==> config.mk <==
export PLATFORM = asap7
export DESIGN_NAME = miniled_zone_reader
export DESIGN_NICKNAME = d
export VERILOG_FILES = /design/src/rtl/miniled_pkg.sv /design/src/rtl/miniled_bit_shifter.sv /design/src/rtl/miniled_zone_reader.sv
export SDC_FILE = /design/constraint.sdc
export NUM_CORES = 1
export LEC_CHECK = 0
export ABC_AREA = 0
export BUFFER_PORTS_ARGS = -buffer_cell BUFx2_ASAP7_75t_R
export CAP_MARGIN = 25
export CORE_AREA = 1 1 9.2 9.4
export CORNER = BC
export CTS_BUF_LIST = BUFx4_ASAP7_75t_R BUFx8_ASAP7_75t_R
export CTS_CLUSTER_DIAMETER = 40
export DETAILED_ROUTE_END_ITERATION = 12
export DIE_AREA = 0 0 10.2 10.4
export PLACE_DENSITY = 0.89
export SYNTH_ARGS = -nofsm -noshare
export SYNTH_HDL_FRONTEND = slang
export SYNTH_HIERARCHICAL = 1
export SYNTH_MINIMUM_KEEP_SIZE = 0
export SYNTH_SLANG_ARGS = --single-unit
==> constraint.sdc <==
# times in ps, capacitances in fF
create_clock -name i_clk -period 740 [get_ports i_clk]
set_input_delay 37 -clock i_clk [delete_from_list [all_inputs] [get_ports i_clk]]
set_output_delay 37 -clock i_clk [all_outputs]
set_load 1 [all_outputs]
==> src/rtl/miniled_pkg.sv <==
// Shared types and default constants for the MiniLED zone reader.
package miniled_pkg;

  localparam int ADDR_W_DEF    = 10;
  localparam int DATA_W_DEF    = 8;
  localparam int N_ZONES_DEF   = 576;
  localparam int GROUP_DEF     = 6;
  localparam int CLK_DIV_DEF   = 2;
  localparam int LATCH_CYC_DEF = 2;

  typedef enum logic [2:0] {
    IDLE  = 3'd0,
    RD    = 3'd1,
    WAIT  = 3'd2,
    SHIFT = 3'd3,
    LATCH = 3'd4,
    DONE  = 3'd5
  } state_t;

endpackage

==> src/rtl/miniled_bit_shifter.sv <==
// Serialises one byte MSB first: sdo changes while sclk is low, sclk high for the
// second half of each bit; o_byte_done flags the final clk cycle of the last bit.
module miniled_bit_shifter #(
  parameter int DATA_W  = 8,
  parameter int CLK_DIV = 2
) (
  input  logic              i_clk,
  input  logic              i_rst,
  input  logic              i_load,
  input  logic [DATA_W-1:0] i_data,
  output logic              o_sclk,
  output logic              o_sdo,
  output logic              o_byte_done
);

  localparam int DIV_W = $clog2(CLK_DIV + 1);
  localparam int BIT_W = $clog2(DATA_W + 1);

  logic [DATA_W-1:0] r_sreg;
  logic [BIT_W-1:0]  r_bit;
  logic [DIV_W-1:0]  r_div;
  logic              r_active;
  logic              w_tick;
  logic              w_last;

  assign w_tick      = r_active && (r_div == DIV_W'(CLK_DIV - 1));
  assign w_last      = (r_bit == BIT_W'(DATA_W - 1));
  assign o_byte_done = w_tick && o_sclk && w_last;

  // Divider, sclk phase and shift register.
  always_ff @(posedge i_clk or posedge i_rst) begin
    if (i_rst) begin
      r_sreg   <= '0;
      r_bit    <= '0;
      r_div    <= '0;
      r_active <= 1'b0;
      o_sclk   <= 1'b0;
      o_sdo    <= 1'b0;
    end else if (i_load) begin
      r_sreg   <= i_data;
      r_bit    <= '0;
      r_div    <= '0;
      r_active <= 1'b1;
      o_sclk   <= 1'b0;
      o_sdo    <= i_data[DATA_W-1];
    end else if (r_active) begin
      if (w_tick) begin
        r_div <= '0;
        if (!o_sclk) begin
          o_sclk <= 1'b1;
        end else begin
          o_sclk <= 1'b0;
          if (w_last) begin
            r_active <= 1'b0;
            o_sdo    <= 1'b0;
          end else begin
            r_bit  <= r_bit + BIT_W'(1);
            r_sreg <= {r_sreg[DATA_W-2:0], 1'b0};
            o_sdo  <= r_sreg[DATA_W-2];
          end
        end
      end else begin
        r_div <= r_div + DIV_W'(1);
      end
    end
  end

endmodule

==> src/rtl/miniled_zone_reader.sv <==
// Frame sequencer: reads zones 0..N_ZONES-1, shifts each out, latches every GROUP bytes.
// Optional brightness scaling is enabled by defining MINILED_BRIGHT_SCALE_EN.
module miniled_zone_reader
  import miniled_pkg::*;
#(
  parameter int ADDR_W    = ADDR_W_DEF,
  parameter int DATA_W    = DATA_W_DEF,
  parameter int N_ZONES   = N_ZONES_DEF,
  parameter int GROUP     = GROUP_DEF,
  parameter int CLK_DIV   = CLK_DIV_DEF,
  parameter int LATCH_CYC = LATCH_CYC_DEF
) (
  input  logic              i_clk,
  input  logic              i_rst,
  input  logic              i_frame_start,
  input  logic [7:0]        i_global_bright,
  output logic              o_rd_en,
  output logic [ADDR_W-1:0] o_rd_addr,
  input  logic [DATA_W-1:0] i_rd_data,
  output logic              o_sclk,
  output logic              o_sdo,
  output logic              o_latch,
  output logic              o_busy,
  output logic              o_frame_done,
  output logic              o_frame_drop
);

  localparam int ZC_W = ADDR_W + 1;
  localparam int GC_W = $clog2(GROUP + 1);
  localparam int LC_W = $clog2(LATCH_CYC + 1);

  state_t            r_state, w_state_nx;
  logic [ZC_W-1:0]   r_zone, w_zone_nx;
  logic [GC_W-1:0]   r_grp, w_grp_nx;
  logic [LC_W-1:0]   r_lcnt, w_lcnt_nx;
  logic [DATA_W-1:0] w_cap;
  logic              w_load;
  logic              w_byte_done;

  assign w_load       = (r_state == WAIT);
  assign o_frame_drop = i_frame_start && (r_state != IDLE);

`ifdef MINILED_BRIGHT_SCALE_EN
  logic [7:0]        r_gb;
  logic [DATA_W+7:0] w_prod;

  // Brightness is frozen for the whole frame at the accepted frame_start.
  always_ff @(posedge i_clk or posedge i_rst) begin
    if (i_rst) begin
      r_gb <= 8'd0;
    end else if ((r_state == IDLE) && i_frame_start) begin
      r_gb <= i_global_bright;
    end
  end

  assign w_prod = {8'd0, i_rd_data} * {{DATA_W{1'b0}}, r_gb};
  assign w_cap  = w_prod[DATA_W+7:8];
`else
  logic w_unused_gb;
  assign w_unused_gb = ^i_global_bright;
  assign w_cap       = i_rd_data;
`endif

  // Next-state and counter updates.
  always_comb begin
    w_state_nx = r_state;
    w_zone_nx  = r_zone;
    w_grp_nx   = r_grp;
    w_lcnt_nx  = r_lcnt;
    case (r_state)
      IDLE: begin
        if (i_frame_start) begin
          w_state_nx = RD;
          w_zone_nx  = '0;
          w_grp_nx   = '0;
        end else begin
          w_state_nx = IDLE;
        end
      end
      RD:   w_state_nx = WAIT;
      WAIT: w_state_nx = SHIFT;
      SHIFT: begin
        if (w_byte_done) begin
          w_zone_nx = r_zone + ZC_W'(1);
          w_grp_nx  = r_grp + GC_W'(1);
          w_lcnt_nx = '0;
          if ((w_grp_nx == GC_W'(GROUP)) || (w_zone_nx == ZC_W'(N_ZONES))) begin
            w_state_nx = LATCH;
          end else begin
            w_state_nx = RD;
          end
        end else begin
          w_state_nx = SHIFT;
        end
      end
      LATCH: begin
        if (r_lcnt == LC_W'(LATCH_CYC - 1)) begin
          w_grp_nx  = '0;
          w_lcnt_nx = '0;
          if (r_zone == ZC_W'(N_ZONES)) begin
            w_state_nx = DONE;
          end else begin
            w_state_nx = RD;
          end
        end else begin
          w_lcnt_nx = r_lcnt + LC_W'(1);
        end
      end
      DONE:    w_state_nx = IDLE;
      default: w_state_nx = IDLE;
    endcase
  end

  // State, counters and registered outputs decoded from the next state.
  always_ff @(posedge i_clk or posedge i_rst) begin
    if (i_rst) begin
      r_state      <= IDLE;
      r_zone       <= '0;
      r_grp        <= '0;
      r_lcnt       <= '0;
      o_rd_en      <= 1'b0;
      o_rd_addr    <= '0;
      o_latch      <= 1'b0;
      o_busy       <= 1'b0;
      o_frame_done <= 1'b0;
    end else begin
      r_state      <= w_state_nx;
      r_zone       <= w_zone_nx;
      r_grp        <= w_grp_nx;
      r_lcnt       <= w_lcnt_nx;
      o_rd_en      <= (w_state_nx == RD);
      o_latch      <= (w_state_nx == LATCH);
      o_busy       <= (w_state_nx inside {RD, WAIT, SHIFT, LATCH});
      o_frame_done <= (w_state_nx == DONE);
      if (w_state_nx == RD) begin
        o_rd_addr <= w_zone_nx[ADDR_W-1:0];
      end
    end
  end

  miniled_bit_shifter #(
    .DATA_W  (DATA_W),
    .CLK_DIV (CLK_DIV)
  ) u_shifter (
    .i_clk       (i_clk),
    .i_rst       (i_rst),
    .i_load      (w_load),
    .i_data      (w_cap),
    .o_sclk      (o_sclk),
    .o_sdo       (o_sdo),
    .o_byte_done (w_byte_done)
  );

endmodule

==> results of run 1 <==
[sequential cells by signal (all words and copies together), names as in the netlist, 2 cells and up]
name,cells
u_shifter/r_bit,4
r_grp,3
u_shifter/r_sreg,7
u_shifter/r_div,2
r_lcnt,2
r_zone,11
r_state,3
o_rd_addr,10
[metrics by stage]
step           setup WS [ps]  cell area [um^2]
5_1_grt                  379              44.4
4_1_cts                  392              44.4
6_report                 386              44.4
3_3_place_gp             400              43.5
3_5_place_dp             396              43.5
2_1_floorplan            441              40.9
[cell families after synthesis]
family | Yosys count | share of synthesized area, %
and+or+nand+nor | 84 | 20.4
AOI/OAI and AO/OA | 68 | 21.1
buffers and inverters | 68 | 9.23
DFF | 49 | 47.8
xor gates and xnor gates | 3 | 1.24
other | 2 | 0.225
[critical path: stages, from the launching register on]
cell	delay, ps
DFFASRHQNx1	56
NOR2x1	17
AND3x2	37
AND4x2	36
INVx1	21
OR4x1	48
OA211x2	46
NAND2x1	44
OA21x2	27
[report_power, final]
group	switching (W)	internal [W]
sequential	0.0000286	0.000132
clock	0.0000306	0.0000288
combinational	0.0000645	0.0000685
[placed cells by master (no fill, tap or decap), drive strengths merged]
master and n:
AND2 11, AOI221 6, OR2 7, NAND2 8
AND3 18, OAI21 11, OA211 4, DFFASRHQN 49
OA22 1, INV 55, AO31 1, AO211 1
AOI21 8, XNOR2 2, AOI211 2, OR4 9
AOI22 1, TIEHI 49, OA21 14, XOR2 1
BUF 34, OR5 4, NOR2 10, AO22 1
AO21 17, AO32 1, AND4 6, OR3 11
[per-layer routing]
| layer | GRT usage (%) | vias up | wire, um |
|---|---|---|---|
| M6 | 0 | 0 | 0 |
| M4 | 2.12 | 26 | 53 |
| M3 | 14.2 | 145 | 314 |
| M1 | - | 1000 | - |
| M7 | 0 | - | 0 |
| M5 | 2.59 | 0 | 23 |
| M2 | 18.1 | 1443 | 229 |
[layout make-up]
| type | instances | area (um^2) | area share, % |
|---|---|---|---|
| sequential | 49 | 18.6 | 41.9 |
| inverter | 54 | 2.41 | 5.42 |
| tap | 60 | 1.75 | 3.94 |
| clock inverter | 1 | 0.0583 | 0.131 |
| tie | 49 | 2.14 | 4.83 |
| timing repair buffer | 27 | 1.97 | 4.43 |
| clock buffer | 7 | 0.860 | 1.94 |
| multi-input combinational | 155 | 16.6 | 37.5 |
[final timing paths]
path,startpoint,to,cells past startpoint
worst max-delay path,u_shifter/r_active,o_rd_addr[8],8
min in group asynchronous,i_rst,u_shifter/r_sreg[1],2
max in group asynchronous,i_rst,r_zone[3],2
worst min-delay path,i_rd_data[7],u_shifter/o_sdo,2
worst min register to register,r_lcnt[0],r_lcnt[0],1
worst max register to register,u_shifter/r_active,o_rd_addr[8],8
==> impl_results.md, run 1 <==
- Synth area leaders: DFFASRHQNx1 (48%), INVx1 (5.9%), AND3x1 (3.8%)
- Max-slew headroom: between 30% and 40%
- Vias/cell: roughly 6.5
- Maxcap violations: 0
- Number of global-route vias before repair: approximately 2400
- Hold Path Class: in2reg
- VDD IR max: roughly 1.7 mV
- Nets: between 300 and 400
- Max FO, Critical Path: 13
- Crit path kind: reg2reg
- Largest net degree at the start of global routing: 34
- Resized cells post-CTS: 0
- Post-CTS setup buffer count: 0
- Worst slew pin tran: slightly above 200 ps
- Clk_skew: between 2 and 3 ps
- Clock buffer depth: 2
- Final wirelength: ~620 um
- Leakage: 21.0 nW
- Initial Util: about 60%
- Final RePlAce weighted congestion: around 0.55
- CTS buffer count: 5
- Area delta synth->final: 14.2%
- Port Buf Inserts: 27
- Slew Viols, Final: 0
- Drt first pass iters: 3
- Clock transition at path regs: ~19 ps
- Utilization after layout: around two thirds
- Detailed placement HPWL: ~450 um
- Fin crit period: roughly 350 ps
- Ys async rst share: 100%
- Clock latency on the worst-skew pair: approximately 43 ps
- Most common cell in the synthesized netlist: INVx1
- Die area: 106 um^2
- Hold Vio Cnt, Final: 0
- Root Buffer Master: BUFx4
- Design Power: roughly 0.00035 W
- Synth warnings: 33
- Total grt overflow: 0
- Leading area contributor after synthesis: DFFASRHQNx1
- Placed cells: 394
- Yosys top cell area share: roughly 48%
- Antenna Cells: 0
- Rows: 30
- Sequential share of the synthesized area: a little under half
- First-pass GRT wire length: just over 1 mm
- PD cells: ~8000 mW/mm^2
- Post-route setup TNS: 0 ps
- Core area: approximately 66 um^2
- RSZ-0062 raised after global routing: no
- Post-Syn Area per Cell: ~0.14 um^2
- Vias: between 2000 and 3000
- Most common library cells after synthesis: INVx1 (52), DFFASRHQNx1 (49), AND3x1 (17)
- CTS tree: built
- Post-CTS Hold Fix Bufs: 0
- Number of synthesized register bits: 49
- Die Wd: between 10 and 15 um
- Critical path arrival: 384 ps
- Post-synthesis cell count: 274
- Reg2reg setup slack: roughly 390 ps
- CTS H-tree lvls: 2
- IO Pins: 36
- Final setup viols: 0
- Antenna Violating Nets Remaining: 0
- Period utilization: 47.8%
- # DRC: 0
- Synthesized cell area: between 30 and 40 um^2
- Post-route insts no fill: about 400
- Yosys cell types: 38
- Sink Count: 49
- CP Capture Type: flop
- CP startpoint kind: flop
- Die height: between 10 and 15 um
- Smallest hold slack: roughly 6.5 ps
- Fillers: 330
- Fmax: around 2800 MHz
- DRT iter0 DRCs: 42
- CP required: slightly below 800 ps
- Total GRT Usage: around 7.5%
- Status: complete, no violations
- Wirelength per Cell: ~1.5 um
- Synth Flop Type: DFFASRHQNx1
- Fraction of layout cells with a size suffix above 1: 26.0%
(Power assumes the default switching activity.)
==> run 2: changes to the inputs <==
CORE_AREA = 1 1 9.6 9.8   (was 1 1 9.2 9.4)
DIE_AREA = 0 0 10.6 10.8   (was 0 0 10.2 10.4)
PLACE_DENSITY = 0.85   (was 0.89)
clock period = 310 ps   (was 740 ps; I/O delays follow)
==> run 2 against run 1 <==
- fmax rose by 21%
- cell count increased by 6.5%
- die area up 7.9%
- clock skew decreased by 0.13 ps
- setup slack lost 370 ps
- largest power group unchanged
- core utilization is 4.7 points lower
==> impl_results.md, run 2 (synthesis gave the netlist of run 1 again) <==
- Crit path kind: reg2reg (unchanged)
- Antenna Violating Nets Remaining: 0 (unchanged)
- Comb pwr share: 38.6% (was 37.7%)
- Internal: 0.000543 W (was 0.000229 W)
- Final wirelength: 674 um (was 621 um)
- Post-route setup TNS: 0 ps (unchanged)
- Slew Viols, Final: 0 (unchanged)
- Routed length on M2: 241 um (was 229 um)
- CP Capture Type: flop (unchanged)
- Sink Count: 49 (unchanged)
- CP max-delay cell: DFFASRHQNx1 (unchanged)
- Nets: 382 (was 360)
- Clock transition at path regs: 21 ps (was 19 ps)
- Die Wd: 10.6 um (was 10.2 um)
- Vias/cell: 6.42 (was 6.50)
- CTS H-tree lvls: 2 (unchanged)
- Clock latency on the worst-skew pair: 43 ps (about the same)
- PD cells: 18400 mW/mm^2 (was 7950 mW/mm^2)
- Resized cells post-CTS: 0 (unchanged)
- Port Buf Inserts: 27 (unchanged)
- CTS buffer count: 5 (unchanged)
- Critical path arrival: 323 ps (was 384 ps)
- Hold Vio Cnt, Final: 0 (unchanged)
- # DRC: 0 (unchanged)
- Rows: 32 (was 30)
- Clk_skew: 2.65 ps (was 2.78 ps)
- Status: complete, no violations (unchanged)
- Die area: 114 um^2 (was 106 um^2)
- Post-CTS Hold Fix Bufs: 17 (was 0)
- Root Buffer Master: BUFx4 (unchanged)
- Seq pwr share: 45.5% (about the same)
- Worst Path Buf+Inv: 1 (unchanged)
- Leading registers by flop count: r_zone (11), o_rd_addr (10), u_shifter/r_sreg (7) (unchanged)
- Clock buffer depth: 2 (unchanged)
- M3 WL: 346 um (was 314 um)
- First-pass GRT wire length: 1.13 mm (was 1.04 mm)
- Final RePlAce weighted congestion: 0.539 (was 0.554)
- IO Pins: 36 (unchanged)
- Net Sw Frac: 35.9% (was 35.0%)
- Wirelength per Cell: 1.57 um (was 1.54 um)
- Largest net degree at the start of global routing: 34 (unchanged)
- RSZ-0062 raised after global routing: no (unchanged)
- Final setup viols: 0 (unchanged)
- Drt first pass iters: 4 (was 3)
- Design Power: 0.000847 W (was 0.000353 W)
- Max FO, Critical Path: 11 (was 13)
- Total GRT Usage: 7.57% (was 7.49%)
- Max reg flops: 11 (unchanged)
- CP required: 341 ps (was 770 ps)
- CP delay by family, top: simple AND/OR/NAND/NOR gates (unchanged)
- Die height: 10.8 um (was 10.4 um)
- Core area: 73.7 um^2 (was 66.0 um^2)
- Area delta synth->final: 18.6% (was 14.2%)
- VDD IR max: 4.35 mV (was 1.68 mV)
- Largest register by flop count: r_zone (unchanged)
- CP startpoint kind: flop (unchanged)
- Leakage: 22.2 nW (was 21.0 nW)
- Fmax: 3420 MHz (was 2830 MHz)
- Fillers: 367 (was 330)
- Detailed placement HPWL: 481 um (was 454 um)
- Maxcap violations: 0 (unchanged)
- DRT iter0 DRCs: 83 (was 42)
- Fin crit period: 292 ps (was 354 ps)
- Period utilization: 94.2% (was 47.8%)
- Post-CTS setup buffer count: 0 (unchanged)
- Crit-path max cell delay: 56 ps (about the same)
- CTS tree: built (unchanged)
- WL M4: 66 um (was 53 um)
- Clock power frac: 15.9% (was 16.8%)
- Number of global-route vias before repair: 2575 (was 2362)
- Leading cell type in the layout, fill and taps excluded: INVx1 (unchanged)
- Worst slew pin tran: 205 ps (was 201 ps)
- Fraction of layout cells with a size suffix above 1: 30.5% (was 26.0%)
- Hold Path Class: in2async (was in2reg)
- Switch Pwr: 0.000304 W (was 0.000124 W)
- Max-slew headroom: 36.1% (was 37.1%)
- Critical-path cell list: NOR2x1 > AND3x2 > AND4x2 > INVx1 > OR4x1 > OA211x2 > NAND2x1 > OA21x2 (unchanged)
- Vias: 2748 (was 2614)
- Total grt overflow: 0 (unchanged)
- Initial Util: 52.7% (was 58.9%)
- Commonest non-fill, non-tap cells in the layout: INVx1 (52), DFFASRHQNx1 (49), TIEHIx1 (49) (unchanged)
- Antenna Cells: 0 (unchanged)
-- run 2: cell types whose count changed in the layout (fill, tap and decap cells not counted), sizes merged --
| cell | change |
|---|---|
| INV | +1 |
| BUF | +21 |
-- run 2: path summary, 6_finish.rpt --
kind                               startpoint                  end  slack (ps)  depth (start not counted)
min in group i_clk               i_rd_data[7]      u_shifter/o_sdo           9                          4
min                                     i_rst  u_shifter/r_sreg[1]           4                          3
max reg2reg                u_shifter/r_active         o_rd_addr[2]          18                          8
min reg2reg                         r_lcnt[0]            r_lcnt[0]          38                          1
max                        u_shifter/r_active         o_rd_addr[2]          18                          8
max in group asynchronous               i_rst            r_lcnt[0]         241                          3
-- run 2: cell type report --
| type | instances | area (um^2) | share of cell area (%) |
|---|---|---|---|
| clock inverter | 2 | 0.160 | 0.348 |
| sequential | 49 | 18.6 | 40.3 |
| inverter | 54 | 2.41 | 5.22 |
| clock buffer | 6 | 0.685 | 1.49 |
| timing repair buffer | 49 | 3.65 | 7.91 |
| tap | 64 | 1.87 | 4.05 |
| tie | 49 | 2.14 | 4.65 |
| multi-input combinational | 155 | 16.6 | 36.1 |
-- run 2: tightest hold or removal path, cell delays in order --
cell	delay, ps
BUFx2	11
BUFx2	13
INVx1	38
-- run 2: routing by layer --
layer | share of wire, % | global-route usage [%] | up-vias
M1 | - | - | 1044
M2 | 36 | 17.0 | 1523
M3 | 51 | 16.0 | 159
M4 | 9.8 | 1.82 | 22
M5 | 3.0 | 2.04 | 0
M6 | 0 | 0 | 0
M7 | 0 | 0 | -
-- run 2: through the flow --
step	setup slack (ps)	instances	util, %	cell area [um^2]	hold WS [ps]
5_1_grt	8.94	428	62.5	46.1	6.67
6_report	17.9	428	62.5	46.1	4.12
4_1_cts	16.9	428	62.5	46.1	5.29
3_3_place_gp	23.1	403	59.7	44.0	31.6
2_1_floorplan	11.0	321	-	40.9	18.9
3_5_place_dp	20.6	403	59.7	44.0	31.1
-- run 2: power groups by stage --
stage / combinational (W) / clock, W / sequential (W)
finish: 0.000327 / 0.000135 / 0.000385
global route: 0.000343 / 0.000142 / 0.000391
CTS: 0.000327 / 0.000136 / 0.000385
detailed placement: 0.000322 / 0 / 0.000391
global placement: 0.000316 / 0 / 0.000389
floorplan: 0.000281 / 0 / 0.000377
